File: src/rtl/dual_rail_result_collector.sv
// dual_rail_result_collector: four-phase dual-rail completion detector, stability filter and result register
module dual_rail_result_collector #(
   parameter int N             = 4,
   parameter int STABLE_CYCLES = 2
) (
   input  logic         clk,
   input  logic         rst,
   input  logic [N-1:0] a_0,
   input  logic [N-1:0] a_1,
   input  logic [N:0]   c_0,
   input  logic [N:0]   c_1,
   output logic         ack,
   output logic [N-1:0] sum,
   output logic         cout,
   output logic         res_valid,
   output logic         err
);
   localparam int W  = 2 * (2 * N + 1);
   localparam int CW = $clog2(STABLE_CYCLES + 1);

   typedef enum logic [1:0] {INIT_SPACER, WAIT_DATA, SETTLE, HOLD} state_t;

   state_t          r_state, w_state_nx;
   logic [W-1:0]    w_rails, r_snap, w_snap_nx;
   logic [CW-1:0]   r_cnt, w_cnt_nx, w_inc;
   logic [2*N:0]    w_p0, w_p1;
   logic            w_ill, w_spc, w_cmp, w_cap;

   assign w_p0    = {a_0, c_0};
   assign w_p1    = {a_1, c_1};
   assign w_rails = {a_1, c_1, a_0, c_0};
   assign w_ill   = |(w_p0 & w_p1);
   assign w_spc   = ~|(w_p0 | w_p1);
   assign w_cmp   = &(w_p0 ^ w_p1);
   assign w_inc   = r_cnt + CW'(1);

   // next state, snapshot/counter update and capture decision; an illegal pair overrides everything
   always_comb begin
      w_state_nx = r_state;
      w_snap_nx  = r_snap;
      w_cnt_nx   = r_cnt;
      w_cap      = 1'b0;
      if (w_ill) begin
         w_state_nx = INIT_SPACER;
         w_cnt_nx   = '0;
      end else begin
         case (r_state)
            INIT_SPACER: w_state_nx = w_spc ? WAIT_DATA : INIT_SPACER;
            WAIT_DATA: if (w_cmp) begin
               w_snap_nx  = w_rails;
               w_cnt_nx   = CW'(1);
               w_cap      = (STABLE_CYCLES == 1);
               w_state_nx = w_cap ? HOLD : SETTLE;
            end
            SETTLE: if (!w_cmp) begin
               w_state_nx = WAIT_DATA;
               w_cnt_nx   = '0;
            end else if (w_rails == r_snap) begin
               w_cnt_nx   = w_inc;
               w_cap      = (w_inc == CW'(STABLE_CYCLES));
               w_state_nx = w_cap ? HOLD : SETTLE;
            end else begin
               w_snap_nx  = w_rails;
               w_cnt_nx   = CW'(1);
            end
            HOLD: if (w_spc) begin
               w_state_nx = WAIT_DATA;
               w_cnt_nx   = '0;
            end
         endcase
      end
   end

   // state and output registers; sum/cout only move on capture, err is sticky until reset
   always_ff @(posedge clk) begin
      if (rst) begin
         r_state   <= INIT_SPACER;
         r_snap    <= '0;
         r_cnt     <= '0;
         ack       <= 1'b0;
         sum       <= '0;
         cout      <= 1'b0;
         res_valid <= 1'b0;
         err       <= 1'b0;
      end else begin
         r_state   <= w_state_nx;
         r_snap    <= w_snap_nx;
         r_cnt     <= w_cnt_nx;
         ack       <= (w_state_nx == HOLD);
         res_valid <= w_cap;
         err       <= err | w_ill;
         if (w_cap) begin
            sum  <= a_1 ^ c_1[N-1:0];
            cout <= c_1[N];
         end
      end
   end
endmodule

File: config.mk
export PLATFORM = ihp-sg13g2
export DESIGN_NAME = dual_rail_result_collector
export DESIGN_NICKNAME = d
export VERILOG_FILES = /design/src/rtl/dual_rail_result_collector.sv
export SDC_FILE = /design/constraint.sdc
export NUM_CORES = 1
export LEC_CHECK = 0
export ABC_AREA = 1
export BUFFER_PORTS_ARGS = -buffer_cell sg13g2_buf_4
export CAP_MARGIN = 20
export CORE_UTILIZATION = 63
export CTS_CLUSTER_SIZE = 4
export DETAILED_ROUTE_END_ITERATION = 8
export PLACE_DENSITY = 0.87
export SETUP_SLACK_MARGIN = 0.1
export SLEW_MARGIN = 20
export SYNTH_ARGS = -nofsm -noshare
export SYNTH_HDL_FRONTEND = slang
export SYNTH_SLANG_ARGS = --single-unit
File: constraint.sdc
create_clock -name clk -period 3.1 [get_ports clk]
set_input_delay 0.465 -clock clk [delete_from_list [all_inputs] [get_ports clk]]
set_output_delay 0.465 -clock clk [all_outputs]
set_load 0.02 [all_outputs]
==> results.sh, run 1 <==
export IMPL_status="finished, final reports clean"
export IMPL_drive_above_1_share_pct=20.92
export IMPL_power_density_nw_per_um2=173.6
export IMPL_gp_congestion=0.4869
export IMPL_start_kind="primary input"
export IMPL_die_x_um=113.1
export IMPL_syn_cell_area_sq_um=3845
export IMPL_crit_path_end_kind="register"
export IMPL_r2r_setup_slack_ps=1530
export IMPL_avgViaCountPerCell=5.277
export IMPL_die_area_sq_um=12800
export IMPL_globalRouteTotalUtil_pct=8.398
export IMPL_finalPower_mw=0.7920
export IMPL_final_cell_mix="76 x nand2_1, 36 x buf_4, 33 x nand3_1"
export IMPL_holdCritPathClass="reg -> reg"
export IMPL_vias=1942
export IMPL_cts_sinks=30
export IMPL_leakage_nw=100.6
export IMPL_antenna_found_initial=0
export IMPL_drv_fanout=0
export IMPL_rsz0062_at_grt="false"
export IMPL_critPathRequiredTime_ps=3200
export IMPL_ys_seq_area_share_pct=38.23
export IMPL_wl_mm=7.048
export IMPL_synth_distinct_cells=25
export IMPL_n_tap_cell=0
export IMPL_drc=0
export IMPL_dp_hpwl_mm=5.868
export IMPL_tightest_slew_ps=198.5
export IMPL_gr_total_overflow=0
export IMPL_grt_first_pass_wirelength_mm=11.64
export IMPL_ant_nets=0
export IMPL_cts_htree_levels=3
export IMPL_worstHoldPathCells=2
export IMPL_design_core_area_sq_um=5879
export IMPL_cp_max_fo=6
export IMPL_syn_to_final_growth_pct=18.69
export IMPL_grt_pass1_vias=1965
export IMPL_rr_endpoint="r_snap[17]"
export IMPL_crit_type="in -> reg"
export IMPL_cts_path_max_buffers=2
export IMPL_final_setup_skew_ps=4.577
export IMPL_dr_first_iter_drc_count=124
export IMPL_period_share_pct=57.33
export IMPL_layout_nets=388
export IMPL_final_hold_viol_count=0
export IMPL_post_cts_setup_buffers=0
export IMPL_worstHoldStart="cout"
export IMPL_initial_core_util_pct=65.40
export IMPL_maxSlewHeadroom_pct=92.08
export IMPL_wire_per_inst_um=19.15
export IMPL_pin_count=28
export IMPL_synthCells=296
export IMPL_cts_root_buf="buf_4"
export IMPL_cts_tree="built"
export IMPL_grt_start_max_net_pins=9
export IMPL_maxSlewViolCount=0
export IMPL_multi_input_area_sq_um=2043
export IMPL_r2r_start="r_snap[12]"
export IMPL_die_h_um=113.1
export IMPL_ys_warn_count=1
export IMPL_synth_compound_area_share_pct=6.513
export IMPL_peakVddDrop_mv=1.650
export IMPL_fin_setup_tns_ps=0
export IMPL_final_util_pct=77.62
export IMPL_synth_area_mux_share_pct=0
export IMPL_seq_area_sq_um=1470
export IMPL_drt_pass1_iterations=4
export IMPL_nFillCells=298
export IMPL_diodes=0
export IMPL_ys_flop_type="dfrbpq_1"
export IMPL_path_clk_slew_ps=40
export IMPL_syn_avg_cell_area_sq_um=12.99
export IMPL_synth_ff_latch_count=30
export IMPL_post_cts_resize_count=0
export IMPL_synth_xor_area_share_pct=7.173
export IMPL_synthSimpleGateAreaFrac_pct=39.45
export IMPL_setup_viol=0
export IMPL_min_to="cout"
export IMPL_arrival_ps=1880
export IMPL_ctsHoldBuffers=0
export IMPL_post_route_min_period_ps=1777
export IMPL_cts_made_buffers=9
export IMPL_fp_row_count=20
export IMPL_r2r_worst_path_cells=14
export IMPL_clk_latency_ps=220
export IMPL_synth_comb_area_leader="simple AND/OR/NAND/NOR gates"
export IMPL_layout_commonest_cell="nand2_1"
export IMPL_maxClockFrequency_ghz=0.5626
export IMPL_cap_violations=0
export IMPL_io_buffers=27
## worst max-delay path, cell delays in order
cell     delay (ps)
buf_4            70
inv_1            50
o21ai_1          60
nor2_1           90
nand2_1         100
inv_1            80
nand2_1         100
a21oi_2         150
buf_1           150
buf_1           140
buf_1           140
nand2_2         120
nand2_1          60
nor2b_2         100
## where the power goes
group | total, mW | internal (mW) | switching [mW]
Combinational | 0.0692 | 0.0286 | 0.0406
Sequential | 0.524 | 0.523 | 0.000304
Clock | 0.199 | 0.108 | 0.0912
Total | 0.792 | 0.660 | 0.132
## final cells by class
class	instances	share of cell area, %
clock inverter	2	0.2386
inverter	32	4.493
clock buffer	9	2.863
timing repair buffer	40	10.66
multi-input combinational	225	44.77
sequential	30	32.21
tie	30	4.771
## through the flow
step / area, sq um / cells / hold WS [ps] / setup WS, ps
final: 4563 / 368 / 304.3 / 1323
after CTS: 4563 / 368 / 309.1 / 1375
after global placement: 4422 / 357 / 294.8 / 1246
after detailed placement: 4422 / 357 / 297.3 / 1144
after floorplan: 4055 / 325 / 288.8 / 1730
after global routing: 4563 / 368 / 326.5 / 1181
## cells in the mapped netlist, types with 2 or more instances
cell type | n | share of area (%)
a21oi_1 | 21 | 5.0
buf_2 | 3 | 0.71
buf_8 | 3 | 1.8
dfrbpq_1 | 30 | 38
inv_1 | 23 | 3.3
inv_2 | 5 | 0.94
inv_4 | 4 | 1.1
nand2_1 | 76 | 14
nand2_2 | 6 | 1.7
nand3_1 | 33 | 7.8
nor2_1 | 31 | 5.9
nor2_2 | 16 | 4.5
nor2b_1 | 4 | 0.94
nor2b_2 | 7 | 2.3
nor3_1 | 2 | 0.47
nor3_2 | 2 | 0.85
o21ai_1 | 5 | 1.2
xnor2_1 | 11 | 4.2
xor2_1 | 8 | 3.0
## flip-flops by register name (all words and copies together), names as in the netlist
| register | count |
|---|---|
| err | 1 |
| cout | 1 |
| sum | 4 |
| r_cnt | 2 |
| ack | 1 |
| r_state | 2 |
| r_snap | 18 |
| res_valid | 1 |
## per-layer routing
metal / routed length, um / part of all wire (%) / GRT usage (%)
Metal2: 3806 / 54 / 22.37
Metal5: 0 / 0 / 0
Metal4: 366 / 5.2 / 0.1136
Metal3: 2875 / 41 / 12.35
## worst max path at each step
| stage | startpoint | to | depth (start not counted) |
|---|---|---|---|
| 2_1_floorplan | c_0[3] | r_snap[6] | 11 |
| 6_report | c_0[1] | r_snap[17] | 14 |
| 4_1_cts | c_0[1] | r_snap[17] | 14 |
| 3_5_place_dp | c_0[1] | r_snap[17] | 14 |
| 3_3_place_gp | c_0[1] | r_snap[12] | 14 |
| 5_1_grt | c_0[1] | r_snap[17] | 13 |
## logic make-up (layout without fill, tap and decap cells)
group,count (synthesis),after routing
buffers and inverters,40,83
AND/OR/NAND/NOR,179,179
XOR/XNOR,19,19
AO/OA/AOI/OAI,27,27
other,1,30
flip-flops,30,30
No activity file was read; power rests on OpenSTA's default activity.
==> inputs of run 2 (changes only) <==
--- a/config.mk
+++ b/config.mk
@@ -5,13 +5,13 @@
 export SDC_FILE = /design/constraint.sdc
 export NUM_CORES = 1
 export LEC_CHECK = 0
-export ABC_AREA = 1
+export ABC_AREA = 0
 export BUFFER_PORTS_ARGS = -buffer_cell sg13g2_buf_4
 export CAP_MARGIN = 20
-export CORE_UTILIZATION = 63
+export CORE_UTILIZATION = 60
 export CTS_CLUSTER_SIZE = 4
 export DETAILED_ROUTE_END_ITERATION = 8
-export PLACE_DENSITY = 0.87
+export PLACE_DENSITY = 0.82
 export SETUP_SLACK_MARGIN = 0.1
 export SLEW_MARGIN = 20
 export SYNTH_ARGS = -nofsm -noshare
==> constraint.sdc (replaced) <==
create_clock -name clk -period 1.7 [get_ports clk]
set_input_delay 0.255 -clock clk [delete_from_list [all_inputs] [get_ports clk]]
set_output_delay 0.255 -clock clk [all_outputs]
set_load 0.02 [all_outputs]
==> results.sh, run 2 <==
export IMPL_final_setup_skew_ps=7.387
export IMPL_wl_metal2_mm=4.563
export IMPL_drv_fanout=0
export IMPL_period_share_pct=87.90
export IMPL_diodes=0
export IMPL_worstHoldPathCells=2
export IMPL_metal4WireLength_um=532
export IMPL_ys_seq_area_share_pct=35.11
export IMPL_cts_path_max_buffers=2
export IMPL_tightest_slew_ps=343.0
export IMPL_cellInternalPower_mw=1.201
export IMPL_crit_type="reg -> reg"
export IMPL_layout_commonest_cell="buf_4"
export IMPL_cp_max_fo=7
export IMPL_r2r_setup_slack_ps=210
export IMPL_largest_registers="r_snap: 18 flops, sum: 4 flops"
export IMPL_maxClockFrequency_ghz=0.6692
export IMPL_maxSlewHeadroom_pct=86.32
export IMPL_clockPowerShare_pct=25.8
export IMPL_syn_avg_cell_area_sq_um=15.22
export IMPL_cts_sinks=30
export IMPL_swShare_pct=17.41
export IMPL_r2r_worst_path_cells=7
export IMPL_ant_nets=0
export IMPL_holdCritPathClass="in -> reg"
export IMPL_drive_above_1_share_pct=15.43
export IMPL_path_clk_slew_ps=40
export IMPL_grt_start_max_net_pins=9
export IMPL_ctsHoldBuffers=0
export IMPL_design_core_area_sq_um=6592
export IMPL_synth_ff_latch_count=30
export IMPL_die_area_sq_um=14050
export IMPL_cts_made_buffers=9
export IMPL_critPathRequiredTime_ps=1800
export IMPL_antenna_found_initial=0
export IMPL_initial_core_util_pct=63.50
export IMPL_synth_area_top_cells="dfrbpq_1 35%, and3_1 6.4%, xor2_1 5.5%"
export IMPL_fin_setup_tns_ps=0
export IMPL_avgViaCountPerCell=6.703
export IMPL_crit_path_end_kind="register"
export IMPL_final_cell_mix="38 x buf_4, 30 x dfrbpq_1, 30 x tiehi"
export IMPL_critical_path_startpoint="r_snap[9]"
export IMPL_power_density_nw_per_um2=295.8
export IMPL_post_cts_setup_buffers=0
export IMPL_dr_first_iter_drc_count=147
export IMPL_wire_per_inst_um=25.27
export IMPL_largest_reg_flops=18
export IMPL_crit_end="r_snap[11]"
export IMPL_syn_cell_area_sq_um=4186
export IMPL_arrival_ps=1590
export IMPL_dp_hpwl_mm=6.746
export IMPL_grt_first_pass_wirelength_mm=14.25
export IMPL_dr_wl_metal3_mm=3.749
export IMPL_cap_violations=0
export IMPL_start_kind="register"
export IMPL_setup_viol=0
export IMPL_cts_htree_levels=3
export IMPL_fp_row_count=21
export IMPL_leakage_nw=124.7
export IMPL_n_tap_cell=0
export IMPL_regMostFlops="r_snap"
export IMPL_ys_warn_count=1
export IMPL_layout_nets=370
export IMPL_synth_top_area_share_pct=35.11
export IMPL_drt_pass1_iterations=4
export IMPL_rsz0062_at_grt="false"
export IMPL_rr_endpoint="r_snap[11]"
export IMPL_r2r_start="r_snap[9]"
export IMPL_ys_top_cells_by_count="30 x dfrbpq_1, 23 x o21ai_1, 22 x a21oi_1, 21 x and3_1, 21 x nand2_1"
export IMPL_ys_flop_type="dfrbpq_1"
export IMPL_syn_to_final_growth_pct=17.43
export IMPL_peakVddDrop_mv=3.876
export IMPL_power_frac_seq_pct=65.7
export IMPL_grt_pass1_vias=2292
export IMPL_combPwrFrac_pct=8.5
export IMPL_yosysTopAreaCell="dfrbpq_1"
export IMPL_wl_mm=8.845
export IMPL_drc=0
export IMPL_status="finished, final reports clean"
export IMPL_cts_tree="built"
export IMPL_clk_latency_ps=220
export IMPL_post_cts_resize_count=0
export IMPL_final_hold_viol_count=0
export IMPL_vias=2346
export IMPL_io_buffers=27
export IMPL_pin_count=28
export IMPL_yosysMostFrequentCell="dfrbpq_1"
export IMPL_synth_distinct_cells=33
export IMPL_maxSlewViolCount=0
export IMPL_die_x_um=118.5
export IMPL_gp_congestion=0.4780
export IMPL_globalRouteTotalUtil_pct=9.139
export IMPL_gr_total_overflow=0
export IMPL_die_h_um=118.5
export IMPL_synthCells=275
export IMPL_cts_root_buf="buf_4"
export IMPL_switching_power_mw=0.2530
export IMPL_finalPower_mw=1.454
export IMPL_post_route_min_period_ps=1494
-- run 2: changes by cell type after synthesis, sizes merged, moves of 7 or more --
cell    delta
or3        +7
and3      +20
buf       +17
xor2       +8
nand2     -61
nor4      +25
nand3     -27
inv       -26
and2       +7
o21ai     +18
a221oi    +15
nor2      -36
-- run 2: area by class of cell --
type,count,area [sq um]
clock buffer,9,130.6
clock inverter,2,10.89
fill,327,1677
inverter,6,32.66
multi-input combinational,213,2400
sequential,30,1470
tie,30,217.7
timing repair buffer,60,653.2
-- run 2: worst min-delay path by stage --
stage / start / to
6_report: rst / res_valid
5_1_grt: rst / res_valid
4_1_cts: rst / res_valid
3_5_place_dp: err / err
3_3_place_gp: err / err
2_1_floorplan: r_snap[13] / r_snap[13]
-- run 2: logic make-up after synthesis --
group	count (synthesis)	share of synthesized area, %
AO/OA/AOI/OAI	64	15.99
XOR/XNOR	22	7.629
buffers and inverters	31	7.369
flip-flops	30	35.11
multiplexers	5	2.167
other	1	0.1734
AND/OR/NAND/NOR	122	31.56
-- run 2: power groups by stage --
stage	clock [mW]	combinational, mW	sequential, mW
after CTS	0.381	0.121	0.954
after global routing	0.417	0.135	0.954
after global placement	0	0.119	0.965
after floorplan	0	0.0671	0.966
final	0.375	0.124	0.955
after detailed placement	0	0.121	0.965
-- run 2: worst max-delay path: stages, from the launching register on --
cell and delay (ps):
dfrbpq_1 190, xor2_1 130, nor4_1 200, nand3_1 210, nor3_2 220, buf_1 230, o21ai_1 100, a21oi_1 90
-- run 2: layer usage --
metal / part of all wire, % / global-route usage [%] / up-vias
Metal5: 0 / 0 / -
Metal4: 6.0 / 0 / 0
Metal3: 42 / 13.67 / 116
Metal2: 52 / 24.19 / 1074
Metal1: - / - / 1156
-- run 2: metrics by stage --
stage	util (%)	cell area, sq um	instances	setup slack [ps]	hold WS, ps
final	74.57	4915	350	205.7	204.1
after floorplan	-	4396	304	391.4	288.5
after CTS	74.57	4915	350	242.8	198.8
after detailed placement	72.42	4774	339	95.96	293.4
after global routing	74.57	4915	350	106.3	193.2
after global placement	72.42	4774	339	113.4	289.3
==> inputs of run 3 (changes only) <==
--- a/config.mk
+++ b/config.mk
@@ -8,10 +8,12 @@
 export ABC_AREA = 0
 export BUFFER_PORTS_ARGS = -buffer_cell sg13g2_buf_4
 export CAP_MARGIN = 20
-export CORE_UTILIZATION = 60
+export CORE_ASPECT_RATIO = 0.5
+export CORE_MARGIN = 18
+export CORE_UTILIZATION = 43
 export CTS_CLUSTER_SIZE = 4
 export DETAILED_ROUTE_END_ITERATION = 8
-export PLACE_DENSITY = 0.82
+export GPL_ROUTABILITY_DRIVEN = 0
 export SETUP_SLACK_MARGIN = 0.1
 export SLEW_MARGIN = 20
 export SYNTH_ARGS = -nofsm -noshare
==> results.sh, run 3 (same netlist as run 2, synthesis figures left out) <==
export IMPL_nFillCells=560
export IMPL_critical_path_startpoint="a_0[0]"
export IMPL_cts_path_max_buffers=2
export IMPL_crit_path_end_kind="register"
export IMPL_n_tap_cell=0
export IMPL_wl_mm=8.741
export IMPL_largest_reg_flops=18
export IMPL_worstHoldStart="err"
export IMPL_dp_hpwl_mm=6.880
export IMPL_leakage_nw=298.9
export IMPL_r2r_setup_slack_ps=270
export IMPL_cp_cell_sequence="buf_4 -> or2_1 -> nand4_1 -> or3_1 -> buf_4 -> nor4_1 -> a221oi_1 -> a21oi_1"
export IMPL_regMostFlops="r_snap"
export IMPL_pin_count=28
export IMPL_start_kind="primary input"
export IMPL_ant_nets=0
export IMPL_fin_cells=353
export IMPL_grt_start_max_net_pins=9
export IMPL_cts_root_buf="buf_8"
export IMPL_wire_per_inst_um=24.76
export IMPL_final_setup_skew_ps=5.794
export IMPL_status="finished, final reports clean"
export IMPL_cp_num_buf_inv=2
export IMPL_io_buffers=27
export IMPL_cp_depth=8
export IMPL_maxSlewHeadroom_pct=87.85
export IMPL_cp_max_fo=8
export IMPL_layout_nets=373
export IMPL_ctsHoldBuffers=0
export IMPL_rsz0062_at_grt="false"
export IMPL_initial_core_util_pct=44.20
export IMPL_cts_htree_levels=3
export IMPL_peakVddDrop_mv=3.457
export IMPL_post_cts_resize_count=0
export IMPL_worstHoldPathCells=2
export IMPL_holdCritPathClass="reg -> reg"
export IMPL_syn_to_final_growth_pct=20.42
export IMPL_cts_made_buffers=9
export IMPL_critPathRequiredTime_ps=1740
export IMPL_grt_pass1_vias=2307
export IMPL_drv_fanout=0
export IMPL_vias=2266
export IMPL_design_core_area_sq_um=9471
export IMPL_critPathTopFamily="simple AND/OR/NAND/NOR gates"
export IMPL_globalRouteTotalUtil_pct=6.706
export IMPL_maxSlewViolCount=0
export IMPL_die_x_um=175.5
export IMPL_path_clk_slew_ps=20
export IMPL_power_density_nw_per_um2=334.0
export IMPL_gr_total_overflow=0
export IMPL_drc=0
export IMPL_cts_tree="built"
export IMPL_die_area_sq_um=18560
export IMPL_dp_cells=340
export IMPL_avgViaCountPerCell=6.419
export IMPL_maxClockFrequency_ghz=0.6931
export IMPL_grt_first_pass_wirelength_mm=14.08
export IMPL_hold_ws_ps=295.0
export IMPL_r2r_worst_path_cells=7
export IMPL_dr_first_iter_drc_count=202
export IMPL_period_share_pct=84.87
export IMPL_final_hold_viol_count=0
export IMPL_clk_latency_ps=170
export IMPL_largest_registers="r_snap: 18 flops, sum: 4 flops"
export IMPL_cts_sinks=30
export IMPL_cp_slowest_cell="or3_1"
export IMPL_cpMostUsedCell="buf_4"
export IMPL_tightest_slew_ps=304.7
export IMPL_crit_type="in -> reg"
export IMPL_setup_viol=0
export IMPL_fin_setup_tns_ps=0
export IMPL_die_h_um=105.8
export IMPL_cap_violations=0
export IMPL_fp_row_count=18
export IMPL_drive_above_1_share_pct=16.43
export IMPL_post_route_min_period_ps=1443
export IMPL_diodes=0
export IMPL_cpPeakStageDelay_ps=290
export IMPL_arrival_ps=1480
export IMPL_drt_pass1_iterations=4
export IMPL_r2r_start="r_snap[0]"
export IMPL_antenna_found_initial=0
export IMPL_final_cell_mix="30 x dfrbpq_1, 30 x tiehi, 29 x buf_4"
==> run 3: changes by cell type in the layout (fill, tap and decap cells not counted) <==
cell / delta
buf_8: +10
buf_4: -9
buf_2: +3
buf_1: -1
==> run 3: layout make-up <==
class / count / area [sq um] / area share, %
clock buffer: 9 / 212.3 / 4.212
timing repair buffer: 63 / 696.7 / 13.82
inverter: 6 / 32.66 / 0.6479
multi-input combinational: 213 / 2400 / 47.62
clock inverter: 2 / 10.89 / 0.2160
tie: 30 / 217.7 / 4.320
sequential: 30 / 1470 / 29.16
==> run 3: path summary, 6_finish.rpt <==
| kind | to |
|---|---|
| setup / recovery | r_snap[17] |
| hold / removal | err |
| setup reg to reg | r_snap[4] |
| hold reg to reg | err |
==> run 3: per-stage QoR <==
step / setup slack, ps / instance area (sq um) / total power, mW / util (%)
5_1_grt: 125.3 / 5040 / 1.741 / 53.22
4_1_cts: 225.6 / 5022 / 1.696 / 53.03
6_report: 257.1 / 5040 / 1.684 / 53.22
3_5_place_dp: 102.3 / 4799 / 1.087 / 50.67
3_3_place_gp: 119.4 / 4799 / 1.085 / 50.67
2_1_floorplan: 391.4 / 4396 / 1.033 / -
==> run 3: metal layers <==
layer	share of wire [%]	up-vias	routed length (um)	GRT usage, %
Metal5	0	-	0	0
Metal2	47	1020	4146	15.68
Metal3	48	87	4190	11.57
Metal4	4.6	0	404	0.1540
Metal1	-	1159	-	-
==> run 3: timing repair <==
item                                   in CTS  in global routing
endpoints found under the hold margin       0                  0
setup buffers                               0                  2
setup endpoints to repair                   0                  7
==> run 3: where the power goes <==
group | total [mW] | switching (mW) | internal [mW]
logic | 0.124 | 0.0742 | 0.0500
registers | 0.958 | 0.000456 | 0.957
clock network | 0.602 | 0.211 | 0.391
total | 1.68 | 0.285 | 1.40
==> run 3: worst min-delay path, stage by stage (launching register included) <==
cell      delay [ps]
dfrbpq_1         170
inv_1             30
a21oi_1           50
